==> src/rtl/visitor_serial_ctrl_pkg.sv <==
// visitor_ctrl_pkg: shared encodings for the visitor occupancy controller.
// Holds FSM state codes, serial op codes and default sizing constants.
package visitor_ctrl_pkg;

    localparam int DEF_WIDTH    = 8;
    localparam int DEF_CAPACITY = 200;

    typedef enum logic [1:0] {
        IDLE,
        ADD,
        COMMIT
    } state_t;

    typedef enum logic {
        OP_INC,
        OP_DEC
    } op_t;

endpackage

==> src/rtl/visitor_serial_ctrl_if.sv <==
// visitor_serial_ctrl_if: sensor-request / occupancy-status bundle.
// master: drives entry_req, exit_req; observes count, busy, done, sat,
// drop, full, empty.  slave: the controller side of the same signals.
interface visitor_serial_ctrl_if
    import visitor_ctrl_pkg::*;
#(
    parameter int WIDTH = DEF_WIDTH
) ();

    logic             entry_req;
    logic             exit_req;
    logic [WIDTH-1:0] count;
    logic             busy;
    logic             done;
    logic             sat;
    logic             drop;
    logic             full;
    logic             empty;

    modport master (
        output entry_req, exit_req,
        input  count, busy, done, sat, drop, full, empty
    );

    modport slave (
        input  entry_req, exit_req,
        output count, busy, done, sat, drop, full, empty
    );

endinterface

==> src/rtl/visitor_serial_ctrl_fa_slice.sv <==
// serial_fa_slice: 1-bit full adder with a registered carry for bit-serial add.
// Ports: clk, rst (sync, active-high), clr (sync carry clear), en (advance
// carry), a, b (operand bits); sum (comb), carry (registered carry state).
module serial_fa_slice (
    input  logic clk,
    input  logic rst,
    input  logic clr,
    input  logic en,
    input  logic a,
    input  logic b,
    output logic sum,
    output logic carry
);

    logic cout;

    assign sum  = a ^ b ^ carry;
    assign cout = (a & b) | (carry & (a ^ b));

    always_ff @(posedge clk) begin
        if (rst || clr) begin
            carry <= 1'b0;
        end else if (en) begin
            carry <= cout;
        end
    end

endmodule

==> src/rtl/visitor_serial_ctrl.sv <==
// visitor_serial_ctrl: bit-serial occupancy inc/dec with request arbitration.
// Ports: clk, rst (sync, active-high), bus (slave modport of
// visitor_serial_ctrl_if: entry_req/exit_req in; count, busy, done, sat,
// drop, full, empty out).  Macro VISITOR_CAP_EN enables the CAPACITY limit.
module visitor_serial_ctrl
    import visitor_ctrl_pkg::*;
#(
    parameter int WIDTH    = DEF_WIDTH,
    parameter int CAPACITY = DEF_CAPACITY
) (
    input  logic                   clk,
    input  logic                   rst,
    visitor_serial_ctrl_if.slave   bus
);

    localparam int IW = (WIDTH > 1) ? $clog2(WIDTH) : 1;
    localparam logic [IW-1:0] LAST = IW'(WIDTH - 1);

    if (CAPACITY < 1 || CAPACITY > (2 ** WIDTH) - 1) begin : g_cap_chk
        $error("CAPACITY does not fit in WIDTH bits");
    end

    state_t           state_q, state_n;
    op_t              op_q, op_n;
    logic [WIDTH-1:0] count_q, count_n;
    logic [WIDTH-1:0] res_q, res_n;
    logic [IW-1:0]    idx_q, idx_n;
    logic             pin_q, pin_n;
    logic             pout_q, pout_n;
    logic             done_q, done_n;
    logic             sat_q, sat_n;
    logic             drop_q, drop_n;
    logic             clr, en, a, b, sum, carry;
    logic             ent, ext, at_cap;

`ifdef VISITOR_CAP_EN
    assign at_cap   = count_q >= WIDTH'(CAPACITY);
    assign bus.full = at_cap;
`else
    assign at_cap   = 1'b0;
    assign bus.full = &count_q;
`endif

    serial_fa_slice u_fa (
        .clk   (clk),
        .rst   (rst),
        .clr   (clr),
        .en    (en),
        .a     (a),
        .b     (b),
        .sum   (sum),
        .carry (carry)
    );

    // DEC adds all-ones; INC adds one via b at bit 0 only.
    assign a   = count_q[idx_q];
    assign b   = (op_q == OP_DEC) || (idx_q == '0);
    assign ent = bus.entry_req | pin_q;
    assign ext = bus.exit_req | pout_q;

    always_comb begin
        state_n = state_q;
        op_n    = op_q;
        count_n = count_q;
        res_n   = res_q;
        idx_n   = idx_q;
        pin_n   = pin_q;
        pout_n  = pout_q;
        done_n  = 1'b0;
        sat_n   = 1'b0;
        drop_n  = 1'b0;
        clr     = 1'b0;
        en      = 1'b0;

        if (state_q != IDLE) begin
            if (bus.entry_req) begin
                if (pin_q) drop_n = 1'b1;
                else       pin_n  = 1'b1;
            end
            if (bus.exit_req) begin
                if (pout_q) drop_n = 1'b1;
                else        pout_n = 1'b1;
            end
        end

        unique case (state_q)
            IDLE: begin
                // Whatever is effective here is consumed this cycle;
                // simultaneous entry and exit cancel out.
                pin_n  = 1'b0;
                pout_n = 1'b0;
                if (ent && !ext && at_cap) begin
                    sat_n = 1'b1;
                end else if (ent != ext) begin
                    op_n    = ent ? OP_INC : OP_DEC;
                    idx_n   = '0;
                    clr     = 1'b1;
                    state_n = ADD;
                end
            end
            ADD: begin
                en    = 1'b1;
                res_n = {sum, res_q[WIDTH-1:1]};
                idx_n = idx_q + 1'b1;
                if (idx_q == LAST) state_n = COMMIT;
            end
            COMMIT: begin
                state_n = IDLE;
                // Carry-out set means INC wrapped; clear means DEC from 0.
                if ((op_q == OP_INC) == carry) begin
                    sat_n = 1'b1;
                end else begin
                    count_n = res_q;
                    done_n  = 1'b1;
                end
            end
            default: state_n = IDLE;
        endcase
    end

    always_ff @(posedge clk) begin
        if (rst) begin
            state_q <= IDLE;
            op_q    <= OP_INC;
            count_q <= '0;
            res_q   <= '0;
            idx_q   <= '0;
            pin_q   <= 1'b0;
            pout_q  <= 1'b0;
            done_q  <= 1'b0;
            sat_q   <= 1'b0;
            drop_q  <= 1'b0;
        end else begin
            state_q <= state_n;
            op_q    <= op_n;
            count_q <= count_n;
            res_q   <= res_n;
            idx_q   <= idx_n;
            pin_q   <= pin_n;
            pout_q  <= pout_n;
            done_q  <= done_n;
            sat_q   <= sat_n;
            drop_q  <= drop_n;
        end
    end

    assign bus.count = count_q;
    assign bus.busy  = state_q != IDLE;
    assign bus.done  = done_q;
    assign bus.sat   = sat_q;
    assign bus.drop  = drop_q;
    assign bus.empty = count_q == '0;

endmodule

==> src/flat_wrapper.sv <==
// flat-port wrapper written by rule: the top's interface ports become plain ports
module visitor_serial_ctrl_flat import visitor_ctrl_pkg::*;
#(
    parameter int WIDTH    = DEF_WIDTH,
    parameter int CAPACITY = DEF_CAPACITY
)
  (clk, rst, bus_entry_req, bus_exit_req, bus_count, bus_busy, bus_done, bus_sat, bus_drop, bus_full, bus_empty);
  visitor_serial_ctrl_if #(.WIDTH(WIDTH)) bus_i ();
  input  logic clk;
  input  logic rst;
  input wire logic [$bits(bus_i.entry_req)-1:0] bus_entry_req;
  input wire logic [$bits(bus_i.exit_req)-1:0] bus_exit_req;
  output wire logic [$bits(bus_i.count)-1:0] bus_count;
  output wire logic [$bits(bus_i.busy)-1:0] bus_busy;
  output wire logic [$bits(bus_i.done)-1:0] bus_done;
  output wire logic [$bits(bus_i.sat)-1:0] bus_sat;
  output wire logic [$bits(bus_i.drop)-1:0] bus_drop;
  output wire logic [$bits(bus_i.full)-1:0] bus_full;
  output wire logic [$bits(bus_i.empty)-1:0] bus_empty;
  assign bus_i.entry_req = bus_entry_req;
  assign bus_i.exit_req = bus_exit_req;
  assign bus_count = bus_i.count;
  assign bus_busy = bus_i.busy;
  assign bus_done = bus_i.done;
  assign bus_sat = bus_i.sat;
  assign bus_drop = bus_i.drop;
  assign bus_full = bus_i.full;
  assign bus_empty = bus_i.empty;
  visitor_serial_ctrl #(.WIDTH(WIDTH), .CAPACITY(CAPACITY)) u_core (.clk(clk), .rst(rst), .bus(bus_i));
endmodule
==> config.mk <==
export PLATFORM = ihp-sg13g2
export DESIGN_NAME = visitor_serial_ctrl_flat
export DESIGN_NICKNAME = d
export VERILOG_FILES = /design/src/rtl/visitor_serial_ctrl_pkg.sv /design/src/rtl/visitor_serial_ctrl_if.sv /design/src/rtl/visitor_serial_ctrl_fa_slice.sv /design/src/rtl/visitor_serial_ctrl.sv /design/src/flat_wrapper.sv
export SDC_FILE = /design/constraint.sdc
export NUM_CORES = 1
export LEC_CHECK = 0
export BUFFER_PORTS_ARGS = -buffer_cell sg13g2_buf_2
export CORE_UTILIZATION = 55
export CTS_CLUSTER_SIZE = 4
export DETAILED_ROUTE_END_ITERATION = 12
export PLACE_DENSITY = 0.79
export REMOVE_ABC_BUFFERS = 1
export SLEW_MARGIN = 20
export SYNTH_ARGS = -nofsm -noshare
export SYNTH_HDL_FRONTEND = slang
export SYNTH_SLANG_ARGS = --single-unit
==> constraint.sdc <==
create_clock -name clk -period 1.95 [get_ports clk]
set_input_delay 0.195 -clock clk [delete_from_list [all_inputs] [get_ports clk]]
set_output_delay 0.195 -clock clk [all_outputs]
set_load 0.02 [all_outputs]
Word level (Yosys, flattened, before mapping)
Cells that the tools add are included.
{"block": "word_totals", "regBits": 28, "latch_bits": 0, "mem_bits_rw": 0, "romBits": 0, "mem_count": 0}
{"block": "classes", "addsub": 1, "multipliers": 0, "n_div": 0, "order_cmp": 1, "n_eq_ne": 7, "shifts": 0, "n_mux": 17, "bitwise_logic": 11, "reduce_logical": 17}
{"op": "AND reduction 2 bit", "count": 6}
{"op": "2-to-1 mux 1 bit", "count": 11}
{"op": "logical NOT 8 bit", "count": 1}
{"op": "AND reduction 8 bit", "count": 1}
{"op": "one-hot mux 3 bit (2 select lines)", "count": 1}
{"op": "OR reduction 2 bit", "count": 3}
{"op": "< comparator 3 x 4 -> 1 bit (second input constant)", "count": 1}
{"op": "2-to-1 mux 2 bit", "count": 2}
{"op": "inequality test 2 x 1 -> 1 bit (second input constant)", "count": 2}
{"op": "inverter 1 bit", "count": 4}
{"op": "one-hot mux 2 bit (2 select lines)", "count": 1}
{"op": "nonzero test 2 bit", "count": 2}
{"op": "adder 3 x 1 -> 3 bit (second input constant)", "count": 1}
{"op": "binary-select mux 1 bit (select 3 bit)", "count": 1}
{"op": "equality test 3 bit (second input constant)", "count": 1}
{"op": "logical NOT 3 bit", "count": 1}
{"op": "2-to-1 mux 3 bit", "count": 1}
{"op": "bitwise OR 1 bit", "count": 3}
{"op": "AND 1 bit", "count": 2}
{"op": "equality test 2 x 1 -> 1 bit (second input constant)", "count": 1}
{"op": "equality test 2 bit (second input constant)", "count": 1}
{"op": "logical NOT 2 bit", "count": 1}
{"op": "logical OR 1 bit", "count": 2}
{"op": "bitwise XOR 1 bit", "count": 2}
{"op": "2 further kinds", "count": 2}

Logic depth before layout (Yosys ltp)
Gate-level depths: netlist (run 1).
{"block": "logic_depth", "word_depth": 5, "ltp_mapped": 6, "ltp_nobuf": 5}

Modules after synthesis
From an unflattened synthesis (run 1), not the netlist that was laid out.
{"block": "hier_totals", "cells_unflattened": 140, "area_unflattened_um2": 2525.5}
{"module": "visitor_serial_ctrl", "n_inst": 1, "cells_per_inst": 132, "area_per_inst_um2": 2391.3, "seq_area_each_um2": 1322.7}
{"module": "serial_fa_slice", "n_inst": 1, "cells_per_inst": 8, "area_per_inst_um2": 134.2, "seq_area_each_um2": 49.0}

Worst setup path after synthesis (run 1)
Ideal clock, no wire load.
{"block": "synth_timing", "kind": "reg2reg", "startpoint": "reg u_core.idx_q[1]", "endpoint": "reg u_core.res_q[7]", "setup_ns": 0.126, "arrival_ns": 0.793, "t_required_ns": 1.824, "path_slack_ns": 1.031, "stages_incl_launch_ff": 7, "period_less_slack_ns": 0.919, "cell_sequence": "dfrbpq_1 -> buf_8 -> mux4_1 -> mux2_1 -> a21o_1 -> nand3_1 -> a21oi_1"}
{"block": "synth_between", "elab_chain_cells": 4, "elab_cells_between_ends": 6}
{"element": "start: declaration", "line_no": "visitor_serial_ctrl.sv:27", "text": "logic [IW-1:0] idx_q, idx_n;"}
{"element": "start signal: assignment", "line_no": "visitor_serial_ctrl.sv:138", "text": "idx_q <= idx_n;"}
{"element": "binary-select mux 1 bit (select 3 bit) or logical NOT 3 bit (tied branches)", "line_no": "visitor_serial_ctrl.sv:56, visitor_serial_ctrl.sv:57"}
{"element": "2-to-1 mux 1 bit (implied by the code) or logical OR 1 bit (tied branches)", "line_no": "visitor_serial_ctrl.sv:56, visitor_serial_ctrl.sv:57"}
{"element": "bitwise XOR 1 bit (*) (2 in a row)", "line_no": "visitor_serial_ctrl_fa_slice.sv:17", "text": "assign sum = a ^ b ^ carry;"}
{"element": "end signal: assignment", "line_no": "visitor_serial_ctrl.sv:137", "text": "res_q <= res_n;"}
{"element": "end: declaration", "line_no": "visitor_serial_ctrl.sv:26", "text": "logic [WIDTH-1:0] res_q, res_n;"}
Every way passes the cells marked *; elsewhere a longest branch is shown, timed or not. The select of a mux whose other input is x is not followed.
A chain may end at the register's enable or synchronous reset.

Final worst setup path (run 1)
{"block": "layout_timing", "startpoint": "reg u_core.op_q", "endpoint": "reg u_core.count_q[1] (netlist: u_core.bus.count[1])"}
{"block": "layout_between", "elab_chain_cells": 4}
{"element": "start: declaration", "line_no": "visitor_serial_ctrl.sv:24", "text": "op_t op_q, op_n;"}
{"element": "start signal: assignment", "line_no": "visitor_serial_ctrl.sv:135", "text": "op_q <= op_n;"}
{"element": "inverter 1 bit", "line_no": "visitor_serial_ctrl.sv:110", "text": "if ((op_q == OP_INC) == carry) begin"}
{"element": "equality test 1 bit", "line_no": "visitor_serial_ctrl.sv:110"}
{"element": "inverter 1 bit (no line)"}
{"element": "AND reduction 2 bit (no line)"}
{"element": "end signal: assignment", "line_no": "visitor_serial_ctrl.sv:136", "text": "count_q <= count_n;"}
{"element": "end: declaration", "line_no": "visitor_serial_ctrl.sv:25", "text": "logic [WIDTH-1:0] count_q, count_n;"}
Every way passes these cells.

==> impl_metrics.py, run 1 <==
metrics = {
    "finish": {
        "drive_above_1_share_pct": 12.4,
        "antenna_cells": 0,
        "count_of_nets_after_finishing": 199,
        "flow.area_growth_from_synthesis_pct": 14.7,
        "finish.utilization_pct": 66.2,
        "final.fill_count": 228,
        "final_design_area_no_fill_sq_um": 2840,
    },
    "setup_path": {
        "cell_type_group_with_the_largest_total_delay_on_the_critical_path": "simple AND/OR/NAND/NOR gates",
        "setup.worst_path.start_class": "flip-flop",
        "worst_path_max_delay_cell": "nor2_1",
        "regToRegSetupSlack_ps": 890,
        "critical_path.cell_chain": "xor2_1 > nor2_1 > nand2_1 > a21oi_1",
        "crit_buf_inv": 0,
        "crit_start": "u_core.op_q",
        "path_max_fanout": 8,
        "required_time_worst_endpoint_ps": 2020,
        "timing.rr.end": "u_core.bus.count[1]",
        "critPathKind": "flip-flop to flip-flop",
        "worstReg2RegStart": "u_core.op_q",
        "crit_path_max_incr_delay_ps": 280,
        "endpoint_kind": "flip-flop",
        "worst_ep_arrival_time_ps": 1130,
        "reg2reg_depth": 4,
    },
    "die": {
        "ioPinCount": 18,
        "taps": 0,
        "initial_utilization_pct": 57.7,
        "std_cell_rows": 17,
        "design.die.area_sq_um": 10400,
        "die_w_um": 102,
        "chipHeight_um": 102,
        "fp.coreArea_sq_um": 4290,
    },
    "power_and_ir_drop": {
        "p_sw_share_pct": 16.2,
        "combinationalPowerShare_pct": 7.5,
        "pwr-share-seq_pct": 77.1,
        "clockPowerShare_pct": 15.4,
        "power.density_nw_per_um2": 364,
        "net-switching-power_w": 0.000167,
        "total_leakage_power_nw": 97.2,
        "cellInternalPower_w": 0.000865,
        "peakVddDrop_v": 0.00236,
    },
    "sta": {
        "setup_skew_after_layout_ps": 3.83,
        "drv_fanout": 0,
        "setup-violations-final": 0,
        "setup-tns-final_ps": 0,
        "final_hold_viol_count": 0,
        "worst_slew_pin_slew_ps": 289,
        "max-slew-margin-rel_pct": 88.5,
        "max_freq_mhz": 943,
        "hold-worst-slack_ps": 153,
        "crit_path_time_final_ps": 1060,
        "slew_limit_fails": 0,
        "post-route-period-util_pct": 54.4,
        "grt_setup_unrepaired": "false",
    },
    "routing": {
        "wl_per_cell_um": 21.3,
        "detail_route.wirelength_mm": 4.10,
        "route.detailed.vias_per_inst": 5.80,
        "drtAntennaViolNets": 0,
        "drcViolationCount": 0,
        "dr_total_vias": 1119,
        "drtPass1Iterations": 4,
        "drt-initial-drc-count": 93,
    },
    "synthesis": {
        "synth_top_area_cell": "dfrbpq_1",
        "post_synth_inst_count": 145,
        "post_synth_main_area_contributors": "dfrbpq_1 55%, a21oi_1 8.4%, nand2_1 7.6%",
        "sequential_share_of_the_synthesized_area_pct": 55.4,
        "most_instantiated_flip_flop_cell_in_the_synthesis_netlist": "dfrbpq_1",
        "synth.ff_latch_count": 28,
        "synth_most_common_cell": "dfrbpq_1",
        "synth_unique_cells": 26,
        "synthesis.yosys.warnings": 1,
        "post_synth_instance_area_sq_um": 2470,
        "synth_commonest_cells": "28 x dfrbpq_1, 26 x nand2_1, 23 x a21oi_1",
        "postSynthAreaPerCell_sq_um": 17.1,
        "synth_top_area_share_pct": 55.4,
    },
    "placement": {
        "place_area_sq_um": 2790,
        "io_buf_count": 17,
        "gpl.final_weighted_congestion": 0.471,
        "place.detailed.hpwl_mm": 3.25,
    },
    "clock_network": {
        "numCtsBuffers": 5,
        "cts_max_path_buffers": 2,
        "clockRootBuffer": "buf_2",
        "cts_tree": "built",
        "hold_buf_cts": 0,
        "post_cts_setup_repair_bufs": 0,
        "clkTransAtPathRegs_ps": 70,
        "worst_skew_pair_later_pin_latency_ps": 200,
        "h-tree-depth": 2,
        "cts_sinks": 28,
        "cts-resized-gates": 0,
    },
    "min_path": {
        "worst_hold_path.num_cells": 2,
        "hold_class": "primary input to flip-flop",
        "hold_start": "rst",
        "whs_endpoint": "u_core.res_q[3]",
    },
    "global_routing": {
        "grt_pass1_wl_mm": 6.82,
        "maximum_number_of_pins_on_one_net_before_global_route_repair": 9,
        "grt_overflow": 0,
        "grt_util_all_layers_pct": 5.85,
        "grt_pass1_vias": 1138,
        "initial_antenna_violation_count": 0,
    },
    "run_status": {
        "status": "finished clean",
    },
    "run": {
        "cap_violations": 0,
    },
}
==> stage by stage <==
stage          instances  total power [W]  worst slack (ps)
6_report             193          0.00103               890
5_1_grt              193          0.00106               759
4_1_cts              193          0.00104               875
3_5_place_dp         188         0.000888               918
3_3_place_gp         188         0.000885               954
2_1_floorplan        164         0.000862               978
==> final cells by class <==
| class | instances | area (sq um) | area share (%) |
|---|---|---|---|
| tie cells | 28 | 203 | 7.16 |
| multi-input cells | 103 | 987 | 34.8 |
| clock buffers | 5 | 45.4 | 1.60 |
| flip-flops and latches | 28 | 1370 | 48.3 |
| repair buffers | 24 | 205 | 7.22 |
| inverters | 5 | 27.2 | 0.958 |
==> state kept, by name, indices dropped and copies added (netlist names) <==
name / flops
u_core.u_fa.carry: 1
u_core.idx_q: 3
u_core.bus.done: 1
u_core.pin_q: 1
u_core.state_q: 2
u_core.bus.sat: 1
u_core.bus.drop: 1
u_core.bus.count: 8
u_core.pout_q: 1
u_core.res_q: 8
u_core.op_q: 1
==> cells by family (layout without fill, tap and decap cells) <==
kind of cell	count (synthesis)	in the layout	share of synthesized area, %
simple gates	57	57	19.6
compound gates	41	41	15.2
flops	28	28	55.4
buf+inv	13	34	4.40
mux	3	3	3.81
xor+xnor	2	2	1.17
other cells	1	28	0.293
==> power groups by stage <==
stage          clock network [W]  logic [W]  registers (W)
2_1_floorplan                  0  0.0000520       0.000810
3_3_place_gp                   0  0.0000728       0.000813
3_5_place_dp                   0  0.0000750       0.000813
4_1_cts                 0.000165  0.0000755       0.000796
5_1_grt                 0.000182  0.0000877       0.000795
6_report                0.000159  0.0000770       0.000796
==> worst max path at each step <==
stage | end | depth (start not counted) | slack (ps)
2_1_floorplan | u_core.bus.count[0] | 4 | 980
3_3_place_gp | u_core.bus.count[3] | 4 | 950
3_5_place_dp | u_core.idx_q[2] | 6 | 920
4_1_cts | u_core.bus.count[3] | 4 | 870
5_1_grt | u_core.bus.count[3] | 4 | 760
6_report | u_core.bus.count[1] | 4 | 890
==> metal layers <==
metal / up-vias / GRT usage (%) / routed length [um]
Metal5: - / 0 / 0
Metal1: 592 / - / -
Metal2: 482 / 15.9 / 2170
Metal4: 0 / 0.188 / 235
Metal3: 45 / 8.39 / 1700
==> cell usage in the layout (no fill, tap or decap), types with 3 or more instances in the layout <==
cell,Yosys,routed
buf_1,6,7
tiehi,1,28
nand2_1,26,26
buf_2,0,22
nor2_1,6,6
dfrbpq_1,28,28
nand2b_1,3,3
nor4_1,3,3
a21oi_1,23,23
inv_1,5,5
o21ai_1,16,16
nor3_1,7,7
Power figures use the tool's default switching activity.
==> inputs of run 2 (changes only) <==
==> constraint.sdc (replaced) <==
create_clock -name clk -period 1.1 [get_ports clk]
set_input_delay 0.11 -clock clk [delete_from_list [all_inputs] [get_ports clk]]
set_output_delay 0.11 -clock clk [all_outputs]
set_load 0.02 [all_outputs]
==> run 2 against run 1 <==
Compared with the run above:
- final cell count increased by 0.52%
- clock skew decreased by 2.1 ps
- flip-flop and latch count unchanged
- setup slack got worse by 780 ps
- register-to-register slack got worse by 780 ps
- via count increased by 4.0%
- clock power increased by 80%
- global-route usage increased by 0.070 points
- sequential power increased by 77%
- critical path depth increased by 1
- critical path type unchanged
- largest cell class unchanged
- highest routed layer is now Metal5
==> impl_metrics.py, run 2 (synthesis gave the netlist of run 1 again) <==
metrics = {
    "placement": {
        "gpl.final_weighted_congestion": 0.470,
        "io_buf_count": 17,
        "place.detailed.hpwl_mm": 3.30,
    },
    "sta": {
        "hold-worst-slack_ps": 94.2,
        "final_hold_viol_count": 0,
        "drv_fanout": 0,
        "max_freq_mhz": 1010,
        "post-route-period-util_pct": 89.7,
        "max-slew-margin-rel_pct": 91.1,
        "setup_skew_after_layout_ps": 1.69,
        "setup-tns-final_ps": 0,
        "slew_limit_fails": 0,
        "worst_slew_pin_slew_ps": 223,
        "crit_path_time_final_ps": 987,
        "grt_setup_unrepaired": "false",
        "setup-violations-final": 0,
    },
    "setup_path": {
        "critPathKind": "flip-flop to flip-flop",
        "worst_ep_arrival_time_ps": 1070,
        "setup.worst_path.start_class": "flip-flop",
        "required_time_worst_endpoint_ps": 1190,
        "path_max_fanout": 7,
        "endpoint_kind": "flip-flop",
    },
    "clock_network": {
        "cts_sinks": 28,
        "worst_skew_pair_later_pin_latency_ps": 200,
        "post_cts_setup_repair_bufs": 0,
        "clkTransAtPathRegs_ps": 70,
        "h-tree-depth": 2,
        "numCtsBuffers": 5,
        "clockRootBuffer": "buf_2",
        "cts_tree": "built",
        "cts_max_path_buffers": 2,
    },
    "die": {
        "initial_utilization_pct": 57.7,
        "design.die.area_sq_um": 10400,
        "fp.coreArea_sq_um": 4290,
        "std_cell_rows": 17,
        "ioPinCount": 18,
        "chipHeight_um": 102,
        "die_w_um": 102,
        "taps": 0,
    },
    "global_routing": {
        "maximum_number_of_pins_on_one_net_before_global_route_repair": 9,
        "grt_overflow": 0,
        "grt_util_all_layers_pct": 5.92,
        "initial_antenna_violation_count": 0,
        "grt_pass1_wl_mm": 6.80,
        "grt_pass1_vias": 1127,
    },
    "finish": {
        "final_cell_mix": "28 x tiehi, 27 x dfrbpq_1, 26 x nand2_1, 24 x buf_2, 23 x a21oi_1",
        "area.sequential_sq_um": 1370,
        "final.fill_count": 222,
        "count_of_nets_after_finishing": 200,
        "mostFrequentLayoutCell": "tiehi",
        "multiInputGateArea_sq_um": 991,
        "flow.area_growth_from_synthesis_pct": 15.4,
        "antenna_cells": 0,
        "drive_above_1_share_pct": 14.4,
        "finish.utilization_pct": 66.6,
    },
    "run_status": {
        "status": "finished clean",
    },
    "routing": {
        "dr_total_vias": 1164,
        "drcViolationCount": 0,
        "route.detailed.vias_per_inst": 6.00,
        "drt-initial-drc-count": 81,
        "drtAntennaViolNets": 0,
        "detail_route.wirelength_mm": 4.21,
        "drtPass1Iterations": 4,
        "wl_per_cell_um": 21.7,
    },
    "power_and_ir_drop": {
        "cellInternalPower_w": 0.00154,
        "p_sw_share_pct": 16.5,
        "pwr-share-seq_pct": 76.6,
        "combinationalPowerShare_pct": 7.8,
        "clockPowerShare_pct": 15.5,
        "peakVddDrop_v": 0.00948,
        "power.density_nw_per_um2": 644,
        "net-switching-power_w": 0.000303,
        "total_leakage_power_nw": 99.6,
    },
    "run": {
        "cap_violations": 0,
    },
    "min_path": {
        "hold_class": "primary input to flip-flop",
    },
}
-- run 2: changes by cell type in the layout (fill, tap and decap cells not counted), sizes merged --
cell and change:
buf +1
-- run 2: critical path: stages (launching register included) --
cell and delay (ps):
dfrbpq_2 260, mux4_1 240, mux2_1 150, nand3_1 50, nand3_1 90, a21oi_1 80
-- run 2: path summary, 6_finish.rpt --
kind                   startpoint  slack [ps]         endpoint  cells past startpoint
setup / recovery  u_core.idx_q[1]         110  u_core.res_q[7]                      5
hold / removal                rst          90  u_core.res_q[7]                      2
setup reg to reg  u_core.idx_q[1]         110  u_core.res_q[7]                      5
hold reg to reg   u_core.res_q[0]         320  u_core.res_q[0]                      2
-- run 2: metal layers --
metal / wire length [um] / GRT usage (%) / vias to the layer above
Metal1: - / - / 594
Metal2: 2290 / 15.7 / 532
Metal3: 1740 / 8.74 / 36
Metal4: 161 / 0.234 / 2
Metal5: 19 / 0 / -
-- run 2: what timing repair did --
action                                 in CTS  in global routing
hold buffers                                0                  0
setup endpoints to repair                   0                  6
endpoints found under the hold margin       0                  0
resized for setup                           0                  3
-- run 2: power by group through the flow --
| stage | registers, W | logic [W] | clock network, W |
|---|---|---|---|
| final | 0.00141 | 0.000144 | 0.000286 |
| after global routing | 0.00141 | 0.000161 | 0.000338 |
| after CTS | 0.00141 | 0.000141 | 0.000295 |
| after detailed placement | 0.00144 | 0.000140 | 0 |
| after global placement | 0.00144 | 0.000135 | 0 |
| after floorplan | 0.00144 | 0.0000922 | 0 |
-- run 2: cell type report --
cell class / instances / area share (%)
clock buffer: 5 / 1.59
inverter: 5 / 0.953
multi-input combinational: 103 / 34.7
sequential: 28 / 48.1
tie: 28 / 7.12
timing repair buffer: 25 / 7.56
-- run 2: through the flow --
step                setup WS (ps)  power (W)  cells  cell area [sq um]
finish                        113    0.00184    194               2860
global route                 3.21    0.00190    194               2860
CTS                          53.6    0.00184    194               2850
detailed placement           80.6    0.00158    189               2800
global placement              123    0.00157    189               2800
floorplan                     128    0.00153    164               2590
